## config.mk

```make
export PLATFORM = ihp-sg13g2
export DESIGN_NAME = isp_awb_gain_flat
export DESIGN_NICKNAME = d
export VERILOG_FILES = /design/src/rtl/isp_awb_gain_if.sv /design/src/rtl/isp_awb_gain.sv /design/src/flat_wrapper.sv
export SDC_FILE = /design/constraint.sdc
export NUM_CORES = 1
export LEC_CHECK = 0
export BUFFER_PORTS_ARGS = -buffer_cell sg13g2_buf_2
export CORE_UTILIZATION = 45
export CTS_BUF_LIST = sg13g2_buf_4 sg13g2_buf_8
export CTS_CLUSTER_SIZE = 7
export DETAILED_ROUTE_END_ITERATION = 10
export HOLD_SLACK_MARGIN = 0.08
export RECOVER_POWER = 25
export SLEW_MARGIN = 25
export SYNTH_ARGS = -nofsm -noshare
export SYNTH_HDL_FRONTEND = slang
export SYNTH_SLANG_ARGS = --single-unit
```

## constraint.sdc

```tcl
create_clock -name pclk -period 2.6 [get_ports pclk]
set_input_delay 0.13 -clock pclk [delete_from_list [all_inputs] [get_ports pclk]]
set_output_delay 0.13 -clock pclk [all_outputs]
set_load 0.005 [all_outputs]
```

## src/rtl/isp_awb_gain_if.sv

```systemverilog
// Pixel stream bundle for the AWB gain stage: raw Bayer pixels in, gained
// pixels out, plus the end-of-frame marker travelling with the output.
interface isp_awb_gain_if #(
    parameter int BITS = 8
);
    logic            in_valid;
    logic [BITS-1:0] in_raw;
    logic            out_valid;
    logic [BITS-1:0] out_raw;
    logic            frame_done;

    // Pixel source side (drives raw pixels, consumes gained pixels)
    modport master (
        output in_valid, in_raw,
        input  out_valid, out_raw, frame_done
    );

    // Gain stage side
    modport slave (
        input  in_valid, in_raw,
        output out_valid, out_raw, frame_done
    );
endinterface

```

## src/rtl/isp_awb_gain.sv

```systemverilog
// Bayer-domain white-balance gain stage with double-buffered per-channel
// gains and CFA pattern. New settings become active only at frame
// boundaries. Gain multiply is rounded and saturated, fixed latency 3.
// Optional: define AWB_STATS_EN to add per-frame pre-gain channel sums.
module isp_awb_gain #(
    parameter int BITS      = 8,
    parameter int WIDTH     = 1936,
    parameter int HEIGHT    = 1088,
    parameter int GAIN_BITS = 8,
    parameter int GAIN_FRAC = 4
) (
    input  logic                 pclk,
    input  logic                 rst_n,
    isp_awb_gain_if.slave        pix,
    input  logic [1:0]           cfg_pat,
    input  logic [GAIN_BITS-1:0] cfg_gain_r,
    input  logic [GAIN_BITS-1:0] cfg_gain_gr,
    input  logic [GAIN_BITS-1:0] cfg_gain_gb,
    input  logic [GAIN_BITS-1:0] cfg_gain_b,
    input  logic                 cfg_wr,
    output logic                 cfg_pending
`ifdef AWB_STATS_EN
    ,
    output logic [BITS+21:0]     stat_sum_r,
    output logic [BITS+21:0]     stat_sum_g,
    output logic [BITS+21:0]     stat_sum_b,
    output logic                 stat_valid
`endif
);
    localparam int CW = (WIDTH > 1) ? $clog2(WIDTH) : 1;
    localparam int RW = (HEIGHT > 1) ? $clog2(HEIGHT) : 1;
    localparam int PW = BITS + GAIN_BITS;
    localparam logic [CW-1:0]        COL_LAST = CW'(WIDTH - 1);
    localparam logic [RW-1:0]        ROW_LAST = RW'(HEIGHT - 1);
    localparam logic [GAIN_BITS-1:0] UNITY    = GAIN_BITS'(1 << GAIN_FRAC);
    localparam logic [PW:0]          RND      = (PW + 1)'(1 << (GAIN_FRAC - 1));
    localparam logic [PW:0]          PIX_MAX  = (PW + 1)'((1 << BITS) - 1);

    // Gain arrays are indexed by channel: 0 R, 1 Gr, 2 Gb, 3 B
    logic [GAIN_BITS-1:0] cfg_gain [4];
    logic [GAIN_BITS-1:0] sh_gain_q [4], sh_gain_d [4];
    logic [GAIN_BITS-1:0] act_gain_q [4], act_gain_d [4];
    logic [1:0]           sh_pat_q, sh_pat_d, act_pat_q, act_pat_d;
    logic                 pending_q, pending_d;
    logic [CW-1:0]        col_q, col_d;
    logic [RW-1:0]        row_q, row_d;

    logic                 col_wrap, row_wrap, last_pix, load;
    logic [1:0]           idx;

    logic [BITS-1:0]      s1_raw_q, s1_raw_d;
    logic [GAIN_BITS-1:0] s1_gain_q, s1_gain_d;
    logic                 s1_v_q, s1_v_d, s1_last_q, s1_last_d;
    logic [PW-1:0]        s2_prod_q, s2_prod_d;
    logic                 s2_v_q, s2_v_d, s2_last_q, s2_last_d;
    logic [PW:0]          rnd_sum, rnd_shift;
    logic [BITS-1:0]      out_raw_q, out_raw_d;
    logic                 out_valid_q, out_valid_d, frame_done_q, frame_done_d;

    assign cfg_gain[0] = cfg_gain_r;
    assign cfg_gain[1] = cfg_gain_gr;
    assign cfg_gain[2] = cfg_gain_gb;
    assign cfg_gain[3] = cfg_gain_b;

    assign col_wrap = (col_q == COL_LAST);
    assign row_wrap = (row_q == ROW_LAST);
    assign last_pix = pix.in_valid && col_wrap && row_wrap;
    // Second load case covers settings written while idle before the first pixel
    assign load     = last_pix ||
                      (pending_q && (col_q == '0) && (row_q == '0) && !pix.in_valid);
    assign idx      = {row_q[0], col_q[0]} ^ act_pat_q;

    // Raster position; frozen whenever no pixel is accepted
    always_comb begin
        col_d = col_q;
        row_d = row_q;
        if (pix.in_valid) begin
            if (col_wrap) begin
                col_d = '0;
                row_d = row_wrap ? '0 : row_q + 1'b1;
            end else begin
                col_d = col_q + 1'b1;
            end
        end
    end

    // Shadow capture and frame-boundary promotion; a load always takes the old shadow
    always_comb begin
        sh_gain_d  = sh_gain_q;
        act_gain_d = act_gain_q;
        sh_pat_d   = sh_pat_q;
        act_pat_d  = act_pat_q;
        pending_d  = pending_q;
        if (load) begin
            act_gain_d = sh_gain_q;
            act_pat_d  = sh_pat_q;
            pending_d  = 1'b0;
        end
        if (cfg_wr) begin
            sh_gain_d = cfg_gain;
            sh_pat_d  = cfg_pat;
            pending_d = 1'b1;
        end
    end

    // Three-stage datapath: capture, multiply, round and saturate
    always_comb begin
        s1_raw_d     = pix.in_raw;
        s1_gain_d    = act_gain_q[idx];
        s1_v_d       = pix.in_valid;
        s1_last_d    = last_pix;
        s2_prod_d    = PW'(s1_raw_q) * PW'(s1_gain_q);
        s2_v_d       = s1_v_q;
        s2_last_d    = s1_last_q;
        rnd_sum      = {1'b0, s2_prod_q} + RND;
        rnd_shift    = rnd_sum >> GAIN_FRAC;
        out_raw_d    = out_raw_q;
        if (s2_v_q) begin
            out_raw_d = (rnd_shift > PIX_MAX) ? '1 : rnd_shift[BITS-1:0];
        end
        out_valid_d  = s2_v_q;
        frame_done_d = s2_last_q;
    end

    // State registers with synchronous active-low reset
    always_ff @(posedge pclk) begin
        if (!rst_n) begin
            for (int i = 0; i < 4; i++) begin
                sh_gain_q[i]  <= UNITY;
                act_gain_q[i] <= UNITY;
            end
            sh_pat_q     <= '0;
            act_pat_q    <= '0;
            pending_q    <= 1'b0;
            col_q        <= '0;
            row_q        <= '0;
            s1_raw_q     <= '0;
            s1_gain_q    <= '0;
            s1_v_q       <= 1'b0;
            s1_last_q    <= 1'b0;
            s2_prod_q    <= '0;
            s2_v_q       <= 1'b0;
            s2_last_q    <= 1'b0;
            out_raw_q    <= '0;
            out_valid_q  <= 1'b0;
            frame_done_q <= 1'b0;
        end else begin
            sh_gain_q    <= sh_gain_d;
            act_gain_q   <= act_gain_d;
            sh_pat_q     <= sh_pat_d;
            act_pat_q    <= act_pat_d;
            pending_q    <= pending_d;
            col_q        <= col_d;
            row_q        <= row_d;
            s1_raw_q     <= s1_raw_d;
            s1_gain_q    <= s1_gain_d;
            s1_v_q       <= s1_v_d;
            s1_last_q    <= s1_last_d;
            s2_prod_q    <= s2_prod_d;
            s2_v_q       <= s2_v_d;
            s2_last_q    <= s2_last_d;
            out_raw_q    <= out_raw_d;
            out_valid_q  <= out_valid_d;
            frame_done_q <= frame_done_d;
        end
    end

    assign cfg_pending    = pending_q;
    assign pix.out_raw    = out_raw_q;
    assign pix.out_valid  = out_valid_q;
    assign pix.frame_done = frame_done_q;

`ifdef AWB_STATS_EN
    localparam int SW = BITS + 22;
    logic [SW-1:0] acc_r_q, acc_r_d, acc_g_q, acc_g_d, acc_b_q, acc_b_d;
    logic [SW-1:0] sum_r_q, sum_r_d, sum_g_q, sum_g_d, sum_b_q, sum_b_d;
    logic [SW-1:0] add_r, add_g, add_b, new_r, new_g, new_b;
    logic          stat_valid_q, stat_valid_d;

    // Pre-gain per-channel accumulation; last pixel included in the published sums
    always_comb begin
        add_r = '0;
        add_g = '0;
        add_b = '0;
        if (pix.in_valid) begin
            case (idx)
                2'b00:   add_r = SW'(pix.in_raw);
                2'b11:   add_b = SW'(pix.in_raw);
                default: add_g = SW'(pix.in_raw);
            endcase
        end
        new_r        = acc_r_q + add_r;
        new_g        = acc_g_q + add_g;
        new_b        = acc_b_q + add_b;
        acc_r_d      = new_r;
        acc_g_d      = new_g;
        acc_b_d      = new_b;
        sum_r_d      = sum_r_q;
        sum_g_d      = sum_g_q;
        sum_b_d      = sum_b_q;
        stat_valid_d = 1'b0;
        if (last_pix) begin
            acc_r_d      = '0;
            acc_g_d      = '0;
            acc_b_d      = '0;
            sum_r_d      = new_r;
            sum_g_d      = new_g;
            sum_b_d      = new_b;
            stat_valid_d = 1'b1;
        end
    end

    // Statistics registers
    always_ff @(posedge pclk) begin
        if (!rst_n) begin
            acc_r_q      <= '0;
            acc_g_q      <= '0;
            acc_b_q      <= '0;
            sum_r_q      <= '0;
            sum_g_q      <= '0;
            sum_b_q      <= '0;
            stat_valid_q <= 1'b0;
        end else begin
            acc_r_q      <= acc_r_d;
            acc_g_q      <= acc_g_d;
            acc_b_q      <= acc_b_d;
            sum_r_q      <= sum_r_d;
            sum_g_q      <= sum_g_d;
            sum_b_q      <= sum_b_d;
            stat_valid_q <= stat_valid_d;
        end
    end

    assign stat_sum_r = sum_r_q;
    assign stat_sum_g = sum_g_q;
    assign stat_sum_b = sum_b_q;
    assign stat_valid = stat_valid_q;
`endif
endmodule

```

## src/flat_wrapper.sv

```systemverilog
// flat-port wrapper written by rule: the top's interface ports become plain ports
module isp_awb_gain_flat 
#(
    parameter int BITS      = 8,
    parameter int WIDTH     = 1936,
    parameter int HEIGHT    = 1088,
    parameter int GAIN_BITS = 8,
    parameter int GAIN_FRAC = 4
)
  (pclk, rst_n, cfg_pat, cfg_gain_r, cfg_gain_gr, cfg_gain_gb, cfg_gain_b, cfg_wr, cfg_pending, pix_in_valid, pix_in_raw, pix_out_valid, pix_out_raw, pix_frame_done);
  isp_awb_gain_if #(.BITS(BITS)) pix_i ();
  input  logic pclk;
  input  logic rst_n;
  input  logic [1:0] cfg_pat;
  input  logic [GAIN_BITS-1:0] cfg_gain_r;
  input  logic [GAIN_BITS-1:0] cfg_gain_gr;
  input  logic [GAIN_BITS-1:0] cfg_gain_gb;
  input  logic [GAIN_BITS-1:0] cfg_gain_b;
  input  logic cfg_wr;
  output logic cfg_pending;
  input wire logic [$bits(pix_i.in_valid)-1:0] pix_in_valid;
  input wire logic [$bits(pix_i.in_raw)-1:0] pix_in_raw;
  output wire logic [$bits(pix_i.out_valid)-1:0] pix_out_valid;
  output wire logic [$bits(pix_i.out_raw)-1:0] pix_out_raw;
  output wire logic [$bits(pix_i.frame_done)-1:0] pix_frame_done;
  assign pix_i.in_valid = pix_in_valid;
  assign pix_i.in_raw = pix_in_raw;
  assign pix_out_valid = pix_i.out_valid;
  assign pix_out_raw = pix_i.out_raw;
  assign pix_frame_done = pix_i.frame_done;
  isp_awb_gain #(.BITS(BITS), .WIDTH(WIDTH), .HEIGHT(HEIGHT), .GAIN_BITS(GAIN_BITS), .GAIN_FRAC(GAIN_FRAC)) u_core (.pclk(pclk), .rst_n(rst_n), .pix(pix_i), .cfg_pat(cfg_pat), .cfg_gain_r(cfg_gain_r), .cfg_gain_gr(cfg_gain_gr), .cfg_gain_gb(cfg_gain_gb), .cfg_gain_b(cfg_gain_b), .cfg_wr(cfg_wr), .cfg_pending(cfg_pending));
endmodule
```

Yosys cells after proc, flatten, opt, wreduce, memory -nomap -nowiden

Cells that the tools add are included.

Register bits after elaboration: 137
Output and inout port bits: 11
Word-level logic and storage cells: 52

Add/sub/neg operators: 3
Multipliers: 1
Order comparisons: 2
Equal/unequal tests: 2
Mux-type cells: 8
Bitwise gates (word level): 2
Reductions and logical operators: 11

Operators with widths:

| operator                | count |
|---|---|
| $mux W8                 | 3 |
| $add A11 B1 Y11 const B | 2 |
| $eq A11 B11 Y1 const B  | 2 |
| $logic_not A11 Y1       | 2 |
| $mux W11                | 2 |
| $add A16 B4 Y17 const B | 1 |
| $bmux W8 S2             | 1 |
| $mul A8 B8 Y16          | 1 |
| $gt A13 B8 Y1 const B   | 1 |
| $logic_and A1 B1 Y1     | 5 |
| $ge A3 B3 Y1 const B    | 1 |
| $not A2 Y3              | 1 |
| $mux W1                 | 2 |
| $reduce_and A2 Y1       | 1 |
| $reduce_bool A2 Y1      | 1 |
| $xor A2 B2 Y2           | 1 |
| $logic_not A1 Y1        | 1 |
| $logic_or A1 B1 Y1      | 1 |

Longest topological paths before layout

Gate-level depths: netlist of run 1.

Word-level depth: 7
Mapped depth: 18
Gate-level depth less buffers: 13

Worst setup path after synthesis of run 1

OpenSTA, ideal clock, no wires.

Path type: register to register
Start point: reg u_core.s1_gain_q[2]
End point: reg u_core.s2_prod_q[13]
Data arrival time: 2,097 ps
Required time: 2,475 ps
Slack: 378 ps
Stages on the path, launching flop included: 17
Clock period less this slack: 2,222 ps
Cells stage by stage: dfrbpq_1 -> buf_8 -> buf_2 -> nand4_1 -> or2_1 -> a21o_1 -> a221oi_1 -> xor2_1 -> nor3_1 -> o21ai_1 -> buf_2 -> a221oi_1 -> buf_2 -> a21oi_1 -> o21ai_1 -> and3_1 -> nor3_2

Word-level cells in the longest chain between the ends: 1

RTL lines:

| element                | RTL line            | RTL |
|---|---|---|
| start, declared        | isp_awb_gain.sv:52  | `logic [GAIN_BITS-1:0] s1_gain_q, s1_gain_d;` |
| start signal, assigned | isp_awb_gain.sv:156 | `s1_gain_q <= s1_gain_d;` |
| $mul A8 B8 Y16         | isp_awb_gain.sv:112 | `s2_prod_d = PW'(s1_raw_q) * PW'(s1_gain_q);` |
| end signal, assigned   | isp_awb_gain.sv:159 | `s2_prod_q <= s2_prod_d;` |
| end, declared          | isp_awb_gain.sv:54  | `logic [PW-1:0] s2_prod_q, s2_prod_d;` |

No other way between the ends.
A chain may end at the register's enable or synchronous reset.

Worst setup path in the final report of run 1

Start point: reg u_core.s1_raw_q[2]
End point: reg u_core.s2_prod_q[15]

Word-level cells in the longest chain between the ends: 1

RTL lines:

| element                | RTL line            | RTL |
|---|---|---|
| start, declared        | isp_awb_gain.sv:51  | `logic [BITS-1:0] s1_raw_q, s1_raw_d;` |
| start signal, assigned | isp_awb_gain.sv:155 | `s1_raw_q <= s1_raw_d;` |
| $mul A8 B8 Y16         | isp_awb_gain.sv:112 |  |

No other way between the ends.

==> impl_metrics.toml, run 1 <==
[clock_tree]
insertion_delay_ns = 0.31
root_buffer = "buf_8"
cts_tree = "done"
cts_sinks = 134
ctsHtreeMaxLevel = 5
clockBufferDepth = 3
clk_pin_slew_ns = 0.03
cts_buffers = 49

[logic_synthesis]
synthCells = 1047
synthTopCellsByArea = "dfrbpq_1, xnor2_1, nand2_1"
synthesis.area_sq_mm = 0.0157
synth_top_area_share = 0.419
seq_area_frac_synth = 0.419
yosys.area.top_type = "dfrbpq_1"
yosys_warnings = 1
synth-seq-cells = 134
syn_area_per_cell_sq_um = 15.0
synth-main-ff-cell = "dfrbpq_1"
ys_types = 34

[sta]
finalSetupViolCount = 0
worst_pin_slew_ns = 0.563
hold_slack_ns = 0.167
finClkSkew_ns = 0.0170
fmax_mhz = 404
max_slew_margin = 0.775
slew_viol_final = 0
timing.final.hold_violations = 0
drv_fanout = 1
period_share = 0.953
min_period_ns = 2.48

[critical_path]
critPathKind = "flop to flop"
crit_path_end_kind = "flop"
cp_max_fo = 8
arrival_ns = 2.66
crit_path_start_kind = "flop"
worst_ep_required_time_ns = 2.78

[power]
ir_drop_mv = 4.64
power_uw = 5280
p_leak_uw = 1.00
power_density_mw_per_mm2 = 273

[global_route]
antenna_found_initial = 0
grt_start_max_net_pins = 17
grt_use_total = 0.0748
grt_pass1_vias = 7567
grt_overflow_total = 0
grt_pass1_wl_mm = 44.4

[drt]
routed_via_density = 5.39
dr_wl_metal3_mm = 11.1
totalWireLength_mm = 26.9
wl_per_cell_um = 19.4
wl_metal4_um = 536
drc_errors = 0
num_vias = 7454
first_pass_iters = 4
metal2Wirelength_mm = 15.3
drt-initial-drc-count = 265
antenna_left = 0

[floorplanning]
start_util = 0.464
coreArea_sq_mm = 0.0338
nWellTaps = 0
rows = 48
fp.dieH_um = 222
die_area_sq_mm = 0.0491
io_pins = 57
die_w_um = 222

[run_status]
status = "finished, violations left"
violations = "max-fanout violations"

[placed_design]
gp_congestion = 0.514
dp.cells = 1261
dp.final_hpwl_mm = 20.2
io_buffers = 56

[final_layout]
fin_nets = 1425
diodes = 0
fin_cells = 1383
area_growth_pct = 23.5
drive_gt1_frac = 0.0926

[worst_hold_path]
hold_class = "input port to flop"

[job]
drv_cap = 0
==> report_power, final <==
group	internal, uW	switching [uW]	total (uW)
logic	166	164	331
registers	2860	29.0	2890
clock network	1380	677	2060
==> logic make-up after synthesis <==
family,synth area share
AOI/OAI and AO/OA,0.139
xor gates and xnor gates,0.112
buffers and inverters,0.0550
DFF,0.419
muxes,0.0206
other,0.000463
and+or+nand+nor,0.254
==> worst max-delay path, cell delays in order, from the launching register on <==
cell and delay, ns:
dfrbpq_1 0.24, buf_4 0.15, buf_1 0.13, xnor2_1 0.11
nand4_1 0.17, buf_1 0.17, and3_1 0.11, a21o_1 0.13
o21ai_1 0.19, nand2_1 0.14, a221oi_1 0.16, buf_2 0.12
a21oi_1 0.07, o21ai_1 0.23, nand4_1 0.17, nand3_1 0.06
==> metrics by stage <==
stage | TNS (ns) | utilization | worst slack (ns) | instance area (sq um)
after floorplan | 0 | - | 0.378 | 16600
after global placement | 0 | 0.508 | 0.0880 | 17200
after detailed placement | 0 | 0.508 | 0.0331 | 17200
after CTS | 0 | 0.567 | 0.0208 | 19200
after global routing | -0.0153 | 0.573 | -0.0153 | 19300
final | 0 | 0.573 | 0.123 | 19300
==> flip-flops by register name, summed over array words and instances, names as in the netlist <==
name                   count
u_core.s1_raw_q            8
u_core.pix.frame_done      1
u_core.s1_last_q           1
u_core.frame_done_d        1
u_core.row_q              11
u_core.s2_prod_q          13
u_core.act_pat_q           2
u_core.pix.out_valid       1
u_core.out_valid_d         1
u_core.pix.out_raw         8
u_core.s1_v_q              1
u_core.sh_pat_q            2
u_core.sh_gain_q          32
u_core.cfg_pending         1
u_core.act_gain_q         32
u_core.col_q              11
u_core.s1_gain_q           8
==> placed cells by master, fill, tap and decap left out, types with 36 or more instances in the layout <==
master	n
nand2_1	157
tiehi	134
dfrbpq_1	132
a21oi_1	114
buf_1	111
xnor2_1	82
nand2b_1	80
nor2_1	68
buf_2	59
o21ai_1	52
buf_8	51
dlygate4sd3_1	50
xor2_1	39
and2_1	38
nand3_1	36
==> what timing repair did <==
item                                    CTS  global route
resized for setup                         0            16
setup buffers                             0            17
hold buffers                             50             0
endpoints found under the setup margin    0            21
endpoints found under the hold margin    46             0
==> synthesized netlist by cell type (12+ instances only) <==
library cell / number
nand2_1: 158
dfrbpq_1: 134
a21oi_1: 115
xnor2_1: 82
nand2b_1: 80
nor2_1: 69
buf_1: 54
o21ai_1: 52
and2_1: 39
xor2_1: 39
nand3_1: 36
a21o_1: 25
inv_1: 18
nand4_1: 15
a22oi_1: 14
nor3_1: 14
or2_1: 14
a221oi_1: 12
buf_2: 12
==> per-layer routing <==
metal	global-route usage	vias to the layer above	share of wire
Metal1	-	4167	-
Metal2	0.195	3204	0.57
Metal3	0.112	83	0.41
Metal4	0.000447	0	0.020
Metal5	0	-	0
==> cell type report <==
class	count	area, sq um
clock inverter	6	32.7
tie	134	973
sequential	134	6570
multi-input combinational	817	8270
inverter	18	98.0
clock buffer	49	1160
timing repair buffer	225	2250
fill	1885	14400
==> path summary, 6_finish.rpt <==
check,slack [ns],from,depth (start not counted),endpoint
worst max register to register,0.12,u_core.s1_raw_q[2],15,u_core.s2_prod_q[15]
worst max-delay path,0.12,u_core.s1_raw_q[2],15,u_core.s2_prod_q[15]
worst min register to register,0.26,u_core.s1_last_q,1,u_core.frame_done_d
worst min-delay path,0.17,cfg_wr,4,u_core.sh_gain_q[9]
(Power assumes the default switching activity.)
==> run 2: changes to the inputs <==
--- a/config.mk
+++ b/config.mk
@@ -10,6 +10,7 @@
 export CTS_BUF_LIST = sg13g2_buf_4 sg13g2_buf_8
 export CTS_CLUSTER_SIZE = 7
 export DETAILED_ROUTE_END_ITERATION = 10
+export GPL_TIMING_DRIVEN = 0
 export HOLD_SLACK_MARGIN = 0.08
 export RECOVER_POWER = 25
 export SLEW_MARGIN = 25
==> run 2 against run 1 <==
Effect of this change:
- the flow still finishes with violations (max-fanout violations)
- utilization is 3.1 points higher
- register-to-register slack hardly changed
- non-clock buffer count is 90 higher
- cell count is 6.5% higher
- combinational power is 17% higher
- sequential power hardly changed
- clock-buffer cell count stayed put
- first-iteration DRC count is 24% higher
- critical endpoint is now u_core.s2_prod_q[14]
- die area stayed put
- via count is 6.6% higher
- critical path type unchanged
- largest cell class unchanged
- clock skew is 0.0082 ns lower
- highest routed layer is now Metal5
==> impl_metrics.toml, run 2 (same netlist as run 1, synthesis figures left out) <==
[sta]
min_period_ns = 2.47
fmax_mhz = 405
rsz0062_at_grt = "yes"
finalSetupViolCount = 0
drv_fanout = 1
setup_ws_ns = 0.130
finClkSkew_ns = 0.00877
slew_viol_final = 0
period_share = 0.950
worst_pin_slew_ns = 0.433
timing.final.hold_violations = 0
max_slew_margin = 0.827

[critical_path]
rrSetupSlack_ns = 0.13
worst_ep_required_time_ns = 2.79
arrival_ns = 2.66
timing.rr.start = "u_core.s1_raw_q[2]"
crit_path_start_kind = "flop"
r2r_cells = 18
critPathKind = "flop to flop"
r2r-end = "u_core.s2_prod_q[14]"
crit_path_end_kind = "flop"
cp_max_fo = 8

[final_layout]
final_cell_area_sq_mm = 0.0204
fin_util = 0.604
area_growth_pct = 30.2
final_cell_mix = "buf_1, nand2_1, tiehi"
fillCellCount = 1820
layout_commonest_cell = "buf_1"
diodes = 0
seq_area_sq_mm = 0.00658
fin_nets = 1515
top_regs = "u_core.act_gain_q x32, u_core.sh_gain_q x32, u_core.s2_prod_q x13"
drive_gt1_frac = 0.120
multi_input_area_sq_mm = 0.00831

[power]
ir_drop_mv = 5.37
power_uw = 5320
p_leak_uw = 0.957
power_density_mw_per_mm2 = 261

[worst_hold_path]
hold_path.startpoint = "rst_n"
whs_path_depth = 4
hold_class = "input port to flop"
hold_end = "u_core.s2_prod_q[15]"

[global_route]
gr-usage-metal4 = 0.000626
top_usage_layer = "Metal2"
antenna_found_initial = 0
grt.metal2_usage = 0.222
grt_pass1_wl_mm = 49.3
gr-usage-metal3 = 0.125
grt_start_max_net_pins = 17
grt_pass1_vias = 7895
grt_overflow_total = 0
grt_use_total = 0.0845

[clock_tree]
clockBufferDepth = 3
cts_tree = "done"
insertion_delay_ns = 0.30
root_buffer = "buf_8"
cts_sinks = 134
clk_pin_slew_ns = 0.03
cts_buffers = 49
ctsHtreeMaxLevel = 5

[job]
drv_cap = 0

[drt]
first_pass_iters = 4
antenna_left = 0
dr_wl_metal3_mm = 12.5
drc_errors = 0
wl_per_cell_um = 21.3
totalWireLength_mm = 31.4
routed_via_density = 5.39
wl_metal4_um = 978
metal2Wirelength_mm = 18.0
drt-initial-drc-count = 329
num_vias = 7944

[placed_design]
postPlaceCellArea_sq_mm = 0.0175
pre_cts_slack_ns = -0.296
io_buffers = 54
dp.final_hpwl_mm = 22.9
gp_congestion = 0.504

[floorplanning]
rows = 48
io_pins = 57
die_area_sq_mm = 0.0491
start_util = 0.464
coreArea_sq_mm = 0.0338
die_w_um = 222
fp.dieH_um = 222
nWellTaps = 0

[run_status]
status = "finished, violations left"
violations = "max-fanout violations"
==> run 2: cell types whose count changed in the layout (fill, tap and decap cells not counted), sizes merged <==
cell | previous run | this run
buf | 224 | 320
dlygate4sd3 | 50 | 44
==> run 2: timing repair <==
item,CTS,global route
endpoints found under the hold margin,44,0
resized for setup,14,69
pin swaps,14,59
endpoints found under the setup margin,26,41
hold buffers,44,0
setup buffers,53,50
==> run 2: power breakdown <==
part | internal, uW | switching, uW
Sequential | 2860 | 23.6
Clock | 1380 | 672
Combinational | 193 | 193
Total | 4430 | 888
==> run 2: area by class of cell <==
| type | instances | area share |
|---|---|---|
| repair buffers | 243 | 0.123 |
| tie cells | 134 | 0.0477 |
| flip-flops and latches | 134 | 0.322 |
| multi-input cells | 817 | 0.407 |
| inverters | 18 | 0.00480 |
| plain buffers | 72 | 0.0371 |
| clock inverters | 6 | 0.00160 |
| clock buffers | 49 | 0.0567 |
==> run 2: worst max-delay path by stage <==
stage | startpoint | endpoint | cells past startpoint
2_1_floorplan | u_core.s1_gain_q[2] | u_core.s2_prod_q[13] | 16
3_5_place_dp | u_core.s1_raw_q[2] | u_core.s2_prod_q[15] | 18
4_1_cts | u_core.col_q[1] | u_core.col_q[2] | 38
6_report | u_core.s1_raw_q[2] | u_core.s2_prod_q[14] | 18
3_3_place_gp | u_core.s1_raw_q[2] | u_core.s2_prod_q[12] | 15
5_1_grt | u_core.s1_raw_q[7] | u_core.s2_prod_q[15] | 17
==> run 2: per-layer routing <==
metal,part of all wire,vias up
Metal5,0.00041,-
Metal4,0.031,3
Metal3,0.40,158
Metal2,0.57,3438
Metal1,-,4345
==> run 2: critical path, cell delays in order (launching register included) <==
cell and delay [ns]:
dfrbpq_2 0.20, buf_8 0.08, buf_8 0.07, buf_2 0.08
buf_4 0.12, a22oi_1 0.08, o21ai_1 0.15, xnor2_1 0.13
xnor2_1 0.16, xor2_1 0.18, buf_1 0.10, xnor2_1 0.12
o21ai_1 0.17, a221oi_1 0.14, o21ai_1 0.11, and4_1 0.18
o21ai_1 0.07, nor3_1 0.11, nand2b_1 0.09
==> run 2: metrics by stage <==
stage,hold WS (ns),TNS (ns),cells
after floorplan,0.217,0,1180
after global placement,0.250,-0.113,1234
after detailed placement,0.254,-2.90,1283
after CTS,0.136,0,1435
after global routing,0.153,-0.144,1473
final,0.168,0,1473
==> run 3: changes to the inputs <==
--- a/config.mk
+++ b/config.mk
@@ -6,7 +6,7 @@
 export NUM_CORES = 1
 export LEC_CHECK = 0
 export BUFFER_PORTS_ARGS = -buffer_cell sg13g2_buf_2
-export CORE_UTILIZATION = 45
+export CORE_UTILIZATION = 42
 export CTS_BUF_LIST = sg13g2_buf_4 sg13g2_buf_8
 export CTS_CLUSTER_SIZE = 7
 export DETAILED_ROUTE_END_ITERATION = 10
==> run 3 against run 2 <==
Effect of this change:
- the flow still finishes with violations (max-fanout violations)
- first-iteration DRC count is 7.6% higher
- sequential cell count stayed put
- die area is 6.0% higher
- register-to-register slack worse by 0.02 ns
- sequential power hardly changed
- combinational power hardly changed
- non-clock buffer count stayed put
- routed wire length is 0.45% higher
- critical path depth is 1 higher
- via count is 1.7% higher
- cell count stayed put
==> impl_metrics.toml, run 3 (same netlist as run 1, synthesis figures left out) <==
[drt]
wl_per_cell_um = 21.4
first_pass_iters = 4
num_vias = 8080
totalWireLength_mm = 31.6
drt-initial-drc-count = 354
routed_via_density = 5.49
drc_errors = 0
antenna_left = 0

[critical_path]
rrSetupSlack_ns = 0.11
path_delay_family = "simple AND/OR/NAND/NOR gates"
r2r-end = "u_core.s2_prod_q[14]"
arrival_ns = 2.67
worst_ep_required_time_ns = 2.78
timing.rr.start = "u_core.s1_raw_q[2]"
crit_path_start_kind = "flop"
cp_common_cell = "buf_1"
crit_path_end_kind = "flop"
cp_max_fo = 8
r2r_cells = 19
cp_slowest_stage_delay_ns = 0.20
cp_num_buf_inv = 6
crit_slowest_cell = "dfrbpq_2"
path_cells = "buf_8 -> buf_8 -> nand2_1 -> xor2_1 -> xor2_1 -> buf_1 -> xnor2_1 -> nand3_1 -> buf_1 -> a22oi_1 -> a21o_2 -> a22oi_1 -> a221oi_1 -> buf_2 -> buf_1 -> nand3b_1 -> and3_1 -> nor3_1 -> nand2b_1"
critPathKind = "flop to flop"

[clock_tree]
clk_pin_slew_ns = 0.03
cts_sinks = 134
insertion_delay_ns = 0.31
clockBufferDepth = 3
ctsHtreeMaxLevel = 5
root_buffer = "buf_8"
cts_buffers = 49
cts_tree = "done"

[final_layout]
diodes = 0
layout_commonest_cell = "buf_1"
final_cell_area_sq_mm = 0.0204
drive_gt1_frac = 0.124
fin_nets = 1515
area_growth_pct = 30.2
final_cell_mix = "buf_1, nand2_1, tiehi"
top_regs = "u_core.act_gain_q x32, u_core.sh_gain_q x32, u_core.s2_prod_q x13"

[job]
drv_cap = 0

[sta]
min_period_ns = 2.49
worst_pin_slew_ns = 0.444
period_share = 0.956
finalSetupViolCount = 0
max_slew_margin = 0.823
fmax_mhz = 402
drv_fanout = 1
setup_ws_ns = 0.113
slew_viol_final = 0
finClkSkew_ns = 0.0114
timing.final.hold_violations = 0

[power]
ir_drop_mv = 5.13
pwr-share-clk = 0.387
power_uw = 5340
switching_power_uw = 901
seqPwrFrac = 0.540
internal-power_uw = 4440
sw_frac_of_total = 0.169
power_density_mw_per_mm2 = 262
p_leak_uw = 1.12
comb_power_share = 0.073

[floorplanning]
die_area_sq_mm = 0.0521
nWellTaps = 0
die_w_um = 228
rows = 50
start_util = 0.431
fp.dieH_um = 228
coreArea_sq_mm = 0.0364
io_pins = 57

[placed_design]
gp_congestion = 0.490
postPlaceCellArea_sq_mm = 0.0175
pre_cts_slack_ns = -0.296
io_buffers = 54
dp.final_hpwl_mm = 22.8

[worst_hold_path]
hold_path.startpoint = "pix_in_valid"
whs_path_depth = 4
hold_end = "u_core.col_q[1]"
hold_class = "input port to flop"

[global_route]
grt_pass1_wl_mm = 49.5
grt_use_total = 0.0801
antenna_found_initial = 0
grt_pass1_vias = 7985
grt_start_max_net_pins = 17
grt_overflow_total = 0

[run_status]
status = "finished, violations left"
violations = "max-fanout violations"
==> run 3: changes by cell type in the layout (fill, tap and decap cells not counted), sizes merged <==
cell	previous run	this run
buf	320	321
dlygate4sd3	44	43
==> run 3: per-layer routing <==
layer	GRT usage	wire [um]	vias to the layer above
Metal2	0.207	17500	3578
Metal1	-	-	4345
Metal5	0	1	-
Metal3	0.120	12800	155
Metal4	0.00176	1190	2
==> run 3: repair_timing <==
item	CTS	global route
setup endpoints to repair	32	35
setup buffers	54	54
endpoints found under the hold margin	44	0
pin swaps	12	74
resized for setup	15	76
hold buffers	43	0
==> run 3: worst max-delay path by stage <==
stage	startpoint	slack, ns	depth (start not counted)	to
after floorplan	u_core.s1_gain_q[2]	0.38	16	u_core.s2_prod_q[13]
after global placement	u_core.s1_raw_q[2]	-0.03	15	u_core.s2_prod_q[12]
after detailed placement	u_core.s1_raw_q[2]	-0.30	18	u_core.s2_prod_q[12]
after CTS	u_core.s1_gain_q[7]	-0.02	17	u_core.s2_prod_q[12]
after global routing	u_core.s1_raw_q[2]	-0.06	19	u_core.s2_prod_q[14]
final	u_core.s1_raw_q[2]	0.11	19	u_core.s2_prod_q[14]
==> run 3: power by group through the flow <==
stage	Clock, uW	Sequential (uW)	Combinational [uW]
2_1_floorplan	0	2890	210
3_3_place_gp	0	2900	288
3_5_place_dp	0	2900	308
4_1_cts	2100	2880	360
5_1_grt	2200	2890	428
6_report	2070	2890	387
==> run 3: cell type report <==
type                            count  area (sq um)
Buffer                             70           738
Fill cell                        2044         16000
Clock inverter                      6          32.7
Inverter                           18          98.0
Timing Repair Buffer              245          2490
Multi-Input combinational cell    817          8340
Clock buffer                       49          1160
Sequential cell                   134          6580
Tie cell                          134           973
==> run 3: tightest hold or removal path, cell delays in order <==
cell and delay (ns):
buf_2 0.08, nand2_1 0.05, xor2_1 0.10, nor2_1 0.05
==> run 3: stage by stage <==
step | hold slack (ns) | utilization | cells | setup TNS (ns)
2_1_floorplan | 0.217 | - | 1180 | 0
3_3_place_gp | 0.251 | 0.471 | 1234 | -0.0977
3_5_place_dp | 0.251 | 0.480 | 1283 | -2.95
4_1_cts | 0.0873 | 0.544 | 1434 | -0.0339
5_1_grt | 0.131 | 0.561 | 1473 | -0.151
6_report | 0.141 | 0.561 | 1473 | 0
